<file path="src/rtl/nor_responder.sv">
// NOR flash responder: registered pin sampling, unlock/program command FSM,
// small AND-only backing store and busy/status-polling behaviour.
module nor_responder #(
  parameter int ADDRBITS    = 26,
  parameter int DATABITS    = 16,
  parameter int MEMBITS     = 4,
  parameter int PROG_CYCLES = 8
) (
  input  logic                clk_i,
  input  logic                rst_ni,
  input  logic [ADDRBITS-1:0] nor_addr_i,
  input  logic [DATABITS-1:0] nor_data_i,
  input  logic                nor_ce_i,
  input  logic                nor_we_i,
  input  logic                nor_oe_i,
  output logic [DATABITS-1:0] nor_data_o,
  output logic                nor_data_oe,
  output logic                nor_ry_o,
  output logic [2:0]          dbg_state
);

  typedef enum logic [2:0] {
    ST_IDLE     = 3'd0,
    ST_UNLOCK1  = 3'd1,
    ST_UNLOCK2  = 3'd2,
    ST_PROG_ARM = 3'd3,
    ST_BUSY     = 3'd4
  } state_t;

  localparam int           DEPTH     = 2 ** MEMBITS;
  localparam logic [7:0]   PROG_LOAD = 8'(PROG_CYCLES);

  // Two-stage pin sampling: s1 is the synchronised pin view, s2 the previous s1.
  logic                s1_ce, s1_we, s1_oe;
  logic                s2_ce, s2_we, s2_oe;
  logic [ADDRBITS-1:0] s1_addr, s2_addr;
  logic [DATABITS-1:0] s1_data, s2_data;

  state_t              state_q, state_d;
  logic [7:0]          cnt_q, cnt_d;
  logic [DATABITS-1:0] pdata_q, pdata_d;
  logic                toggle_q, toggle_d;
  logic                mem_we;
  logic [DATABITS-1:0] mem_q [DEPTH];

  logic                strobe, rd_act, rd_rise, is_f0;
  logic [MEMBITS-1:0]  wr_idx, rd_idx;
  logic [DATABITS-1:0] status, rd_data;
  logic                unused_bits;

  always_ff @(posedge clk_i or negedge rst_ni) begin
    if (!rst_ni) begin
      s1_ce   <= 1'b1;
      s1_we   <= 1'b1;
      s1_oe   <= 1'b1;
      s2_ce   <= 1'b1;
      s2_we   <= 1'b1;
      s2_oe   <= 1'b1;
      s1_addr <= '0;
      s2_addr <= '0;
      s1_data <= '0;
      s2_data <= '0;
    end else begin
      s1_ce   <= nor_ce_i;
      s1_we   <= nor_we_i;
      s1_oe   <= nor_oe_i;
      s2_ce   <= s1_ce;
      s2_we   <= s1_we;
      s2_oe   <= s1_oe;
      s1_addr <= nor_addr_i;
      s2_addr <= s1_addr;
      s1_data <= nor_data_i;
      s2_data <= s1_data;
    end
  end

  // Initiator protocol: a write is taken on the we# rising edge while ce# is
  // low (address/data from the cycle before); there is no backpressure, the
  // initiator must poll ry or the status word before issuing further commands.
  assign strobe  = !s1_ce && !s2_we && s1_we;
  assign rd_act  = !s1_ce && !s1_oe && s1_we;
  assign rd_rise = rd_act && !nor_data_oe;
  assign is_f0   = (s2_data[7:0] == 8'hF0);
  assign wr_idx  = s2_addr[MEMBITS-1:0];
  assign rd_idx  = s1_addr[MEMBITS-1:0];

  always_ff @(posedge clk_i or negedge rst_ni) begin
    if (!rst_ni) begin
      state_q  <= ST_IDLE;
      cnt_q    <= '0;
      pdata_q  <= '0;
      toggle_q <= 1'b0;
    end else begin
      state_q  <= state_d;
      cnt_q    <= cnt_d;
      pdata_q  <= pdata_d;
      toggle_q <= toggle_d;
    end
  end

  always_comb begin
    state_d  = state_q;
    cnt_d    = cnt_q;
    pdata_d  = pdata_q;
    toggle_d = toggle_q;
    mem_we   = 1'b0;
    unique case (state_q)
      ST_IDLE: begin
        if (strobe && !is_f0 && s2_addr[11:0] == 12'h555 && s2_data[7:0] == 8'hAA)
          state_d = ST_UNLOCK1;
      end
      ST_UNLOCK1: begin
        if (strobe) begin
          if (!is_f0 && s2_addr[11:0] == 12'h2AA && s2_data[7:0] == 8'h55)
            state_d = ST_UNLOCK2;
          else
            state_d = ST_IDLE;
        end
      end
      ST_UNLOCK2: begin
        if (strobe) begin
          if (!is_f0 && s2_addr[11:0] == 12'h555 && s2_data[7:0] == 8'hA0)
            state_d = ST_PROG_ARM;
          else
            state_d = ST_IDLE;
        end
      end
      ST_PROG_ARM: begin
        if (strobe) begin
          if (is_f0) begin
            state_d = ST_IDLE;
          end else begin
            mem_we   = 1'b1;
            pdata_d  = s2_data;
            cnt_d    = PROG_LOAD;
            toggle_d = 1'b0;
            state_d  = ST_BUSY;
          end
        end
      end
      ST_BUSY: begin
        // Strobes are deliberately ignored here, including the F0 reset command.
        cnt_d = cnt_q - 8'd1;
        if (rd_rise)
          toggle_d = !toggle_q;
        if (cnt_q <= 8'd1) begin
          cnt_d   = '0;
          state_d = ST_IDLE;
        end
      end
      default: state_d = ST_IDLE;
    endcase
  end

  // Programming can only clear bits, so the store resets to the erased value.
  always_ff @(posedge clk_i or negedge rst_ni) begin
    if (!rst_ni) begin
      for (int i = 0; i < DEPTH; i++)
        mem_q[i] <= '1;
    end else if (mem_we) begin
      mem_q[wr_idx] <= mem_q[wr_idx] & s2_data;
    end
  end

  always_comb begin
    status    = '0;
    status[7] = !pdata_q[7];
    status[6] = toggle_q ^ rd_rise;
  end

  // Reads use the pre-write memory contents and the current (pre-edge) state.
  assign rd_data = (state_q == ST_BUSY) ? status : mem_q[rd_idx];

  always_ff @(posedge clk_i or negedge rst_ni) begin
    if (!rst_ni) begin
      nor_data_o  <= '0;
      nor_data_oe <= 1'b0;
      nor_ry_o    <= 1'b1;
    end else begin
      nor_data_oe <= rd_act;
      nor_ry_o    <= (state_d != ST_BUSY);
      if (rd_act)
        nor_data_o <= rd_data;
    end
  end

  assign dbg_state   = state_q;
  assign unused_bits = ^{s2_addr, s2_ce, s2_oe, pdata_q};

endmodule

</file>
<file path="config.mk">
export PLATFORM = ihp-sg13g2
export DESIGN_NAME = nor_responder
export DESIGN_NICKNAME = d
export VERILOG_FILES = /design/src/rtl/nor_responder.sv
export SDC_FILE = /design/constraint.sdc
export NUM_CORES = 1
export LEC_CHECK = 0
export BUFFER_PORTS_ARGS = -buffer_cell sg13g2_buf_2
export CAP_MARGIN = 10
export CORE_ASPECT_RATIO = 2
export CORE_MARGIN = 20
export CORE_UTILIZATION = 60
export DETAILED_ROUTE_END_ITERATION = 10
export PLACE_DENSITY = 0.81
export SYNTH_ARGS = -nofsm -noshare
export SYNTH_HDL_FRONTEND = slang
export SYNTH_SLANG_ARGS = --single-unit
</file>
<file path="constraint.sdc">
create_clock -name clk_i -period 1.9 [get_ports clk_i]
set_clock_uncertainty 0.05 [all_clocks]
set_input_delay 0.38 -clock clk_i [delete_from_list [all_inputs] [get_ports clk_i]]
set_output_delay 0.38 -clock clk_i [all_outputs]
set_load 0.01 [all_outputs]
</file>
==> flow_summary.json <==
{
  "synth_cells": 1466,
  "clk_latency_ns": 0.28,
  "diodes": 0,
  "cp-start-kind": "flip-flop",
  "cts_tree": "built",
  "rrSetupSlack_ns": 0.11,
  "ant_nets": 0,
  "drc": 0,
  "hold_buffers": 0,
  "crit_chain": "buf_2 -> buf_2 -> mux4_1 -> nor4_1 -> a22oi_1",
  "p_int_mw": 14.7,
  "startpoint": "s2_addr[1]$_DFF_PN0_",
  "synth_seq_cells": 347,
  "slowest_delay_ns": 0.33,
  "crit_cells": 5,
  "n_fill_cell": 1985,
  "cp_slowest_cell": "dfrbpq_1",
  "gr-usage-all-layers": 0.128,
  "r2r-start": "s2_addr[1]$_DFF_PN0_",
  "worstSetupPathType": "reg -> reg",
  "peakVddDrop_mv": 7.30,
  "grt_first_pass_wirelength_um": 104000,
  "wl_um": 69500,
  "r2r-end": "mem_q[252]$_DFFE_PN1P_",
  "synth-seq-area-share": 0.556,
  "synth_area_mm2": 0.0306,
  "multiInputGateArea_mm2": 0.0108,
  "leakagePower_nw": 1230,
  "fin_crit_ns": 1.79,
  "dp_hpwl_um": 51500,
  "antenna_found_initial": 0,
  "post_drt_wl_per_cell_um": 40.4,
  "root_buffer": "buf_16",
  "syn_to_final_growth_pct": 14.0,
  "via_count": 13800,
  "cp_top_family": "buffers and inverters",
  "seqCellArea_mm2": 0.0170,
  "start_util": 0.612,
  "vias_per_cell": 7.99,
  "pwr-share-comb": 0.045,
  "crit_end": "mem_q[252]$_DFFE_PN1P_",
  "nets": 1765,
  "critPathMostFrequentCell": "buf_2",
  "final_common_cell": "dfrbpq_1",
  "clock_power_share": 0.382,
  "slew_viol_final": 0,
  "fin_crit_sh": 0.940,
  "grt-ovfl-total": 0,
  "synth_cell_types": 36,
  "drv_cap": 0,
  "gp_congestion": 0.532,
  "taps": 0,
  "finalHoldViolCount": 0,
  "core-area_mm2": 0.0500,
  "die_h_um": 359,
  "initialDrtViolationCount": 1397,
  "crit_fanout": 8,
  "rsz0062_at_grt": "false",
  "clkSinkCount": 347,
  "tns_ns": 0,
  "fmax_mhz": 560,
  "ios": 68,
  "relSlewSlack": 0.807,
  "status": "finished clean",
  "endpoint_kind": "flip-flop",
  "p_sw_frac": 0.151,
  "rows": 83,
  "mostFrequentLayoutCells": "dfrbpq_1, inv_1, a22oi_1",
  "io_buffers": 53,
  "max_slew.worst_pin.slew_ns": 0.485,
  "ys.flop_type": "dfrbpq_1",
  "dieArea_mm2": 0.0718,
  "drive_above_1_share": 0.135,
  "final_util": 0.698,
  "power_frac_seq": 0.573,
  "net-switching-power_mw": 2.61,
  "path_buf_inv": 2,
  "crit_required_ns": 1.97,
  "cts_htree_levels": 3,
  "drv_fanout": 0,
  "clk_pin_slew_ns": 0.02,
  "grt_max_degree": 9,
  "ctsLongestPathBuffers": 3,
  "finalSetupViolations": 0,
  "yosysWarnings": 1,
  "powerDensity_mw_per_mm2": 497,
  "cts_buffers": 53,
  "grt_pass1_vias": 13100,
  "die_width_um": 200,
  "reg2reg_depth": 5,
  "dr.pass1.iters": 6,
  "hold_class": "reg -> reg",
  "synth_area_per_cell_um2": 20.9,
  "synth_nets": 1513,
  "crit_arrival_ns": 1.86
}
state kept, by name, indices dropped and copies added, names as in the netlist, 3 cells and up:
name / flops
s2_addr: 12
cnt_q: 8
mem_q: 256
dbg_state: 3
s1_data: 16
s1_addr: 12
nor_data_o: 16
s2_data: 16
metal layers:
metal	vias up	global-route usage	wire, um
Metal2	6608	0.351	35700
Metal4	12	0.0277	8770
Metal5	-	0	41
Metal3	958	0.157	25000
Metal1	6181	-	-
cell families after synthesis:
| logic type | after synthesis | synth area share |
|---|---|---|
| buffers and inverters | 405 | 0.0921 |
| XOR/XNOR | 1 | 0.000474 |
| flip-flops | 347 | 0.556 |
| multiplexers | 161 | 0.169 |
| AO/OA/AOI/OAI | 313 | 0.111 |
| AND/OR/NAND/NOR | 239 | 0.0718 |
synthesized netlist by cell type, types with 28 or more instances:
cell type	n	area share
nand3_1	31	0.0092
a22oi_1	261	0.093
dfrbpq_1	347	0.56
inv_1	290	0.052
mux4_1	113	0.14
buf_2	45	0.013
buf_1	36	0.0085
nor2_1	45	0.011
mux2_1	48	0.028
nand2_1	54	0.013
buf_4	28	0.013
cell type report:
type | count | share of cell area
Sequential cell | 347 | 0.487
Timing Repair Buffer | 312 | 0.0829
Clock buffer | 58 | 0.0754
Inverter | 290 | 0.0452
Multi-Input combinational cell | 714 | 0.309
worst register-to-register path, stage delays in order (launching register included):
cell	delay, ns
dfrbpq_1	0.33
buf_2	0.28
buf_2	0.23
mux4_1	0.26
nor4_1	0.31
a22oi_1	0.17
stage by stage:
stage	cell area (um^2)	std cells	setup slack, ns	hold WS (ns)	total power [mW]
floorplan	30600	1466	0.541	0.134	10.5
global placement	32300	1663	0.0975	0.135	10.8
detailed placement	32300	1663	0.0456	0.135	10.8
CTS	34900	1721	0.0447	0.0973	17.3
global route	34900	1721	0.0120	0.0873	17.6
finish	34900	1721	0.114	0.138	17.3
worst min-delay path by stage:
stage	startpoint	to	slack, ns	depth (start not counted)
floorplan	s1_addr[10]$_DFF_PN0_	s2_addr[10]$_DFF_PN0_	0.13	0
global placement	s1_data[14]$_DFF_PN0_	s2_data[14]$_DFF_PN0_	0.13	0
detailed placement	s1_data[14]$_DFF_PN0_	s2_data[14]$_DFF_PN0_	0.13	0
CTS	nor_data_i[3]	s1_data[3]$_DFF_PN0_	0.1	1
global route	nor_data_i[2]	s1_data[2]$_DFF_PN0_	0.09	1
finish	s1_addr[6]$_DFF_PN0_	s2_addr[6]$_DFF_PN0_	0.14	0
power by group through the flow:
stage	logic (mW)	clock network (mW)	registers (mW)
floorplan	0.462	0	10.0
global placement	0.746	0	10.0
detailed placement	0.758	0	10.0
CTS	0.765	6.61	9.94
global route	0.807	6.84	9.94
finish	0.774	6.62	9.94
repair_timing:
action	in CTS	in global routing
endpoints found under the setup margin	0	6
setup buffers	0	0
gates resized for setup	0	1
(Power assumes the default switching activity.)
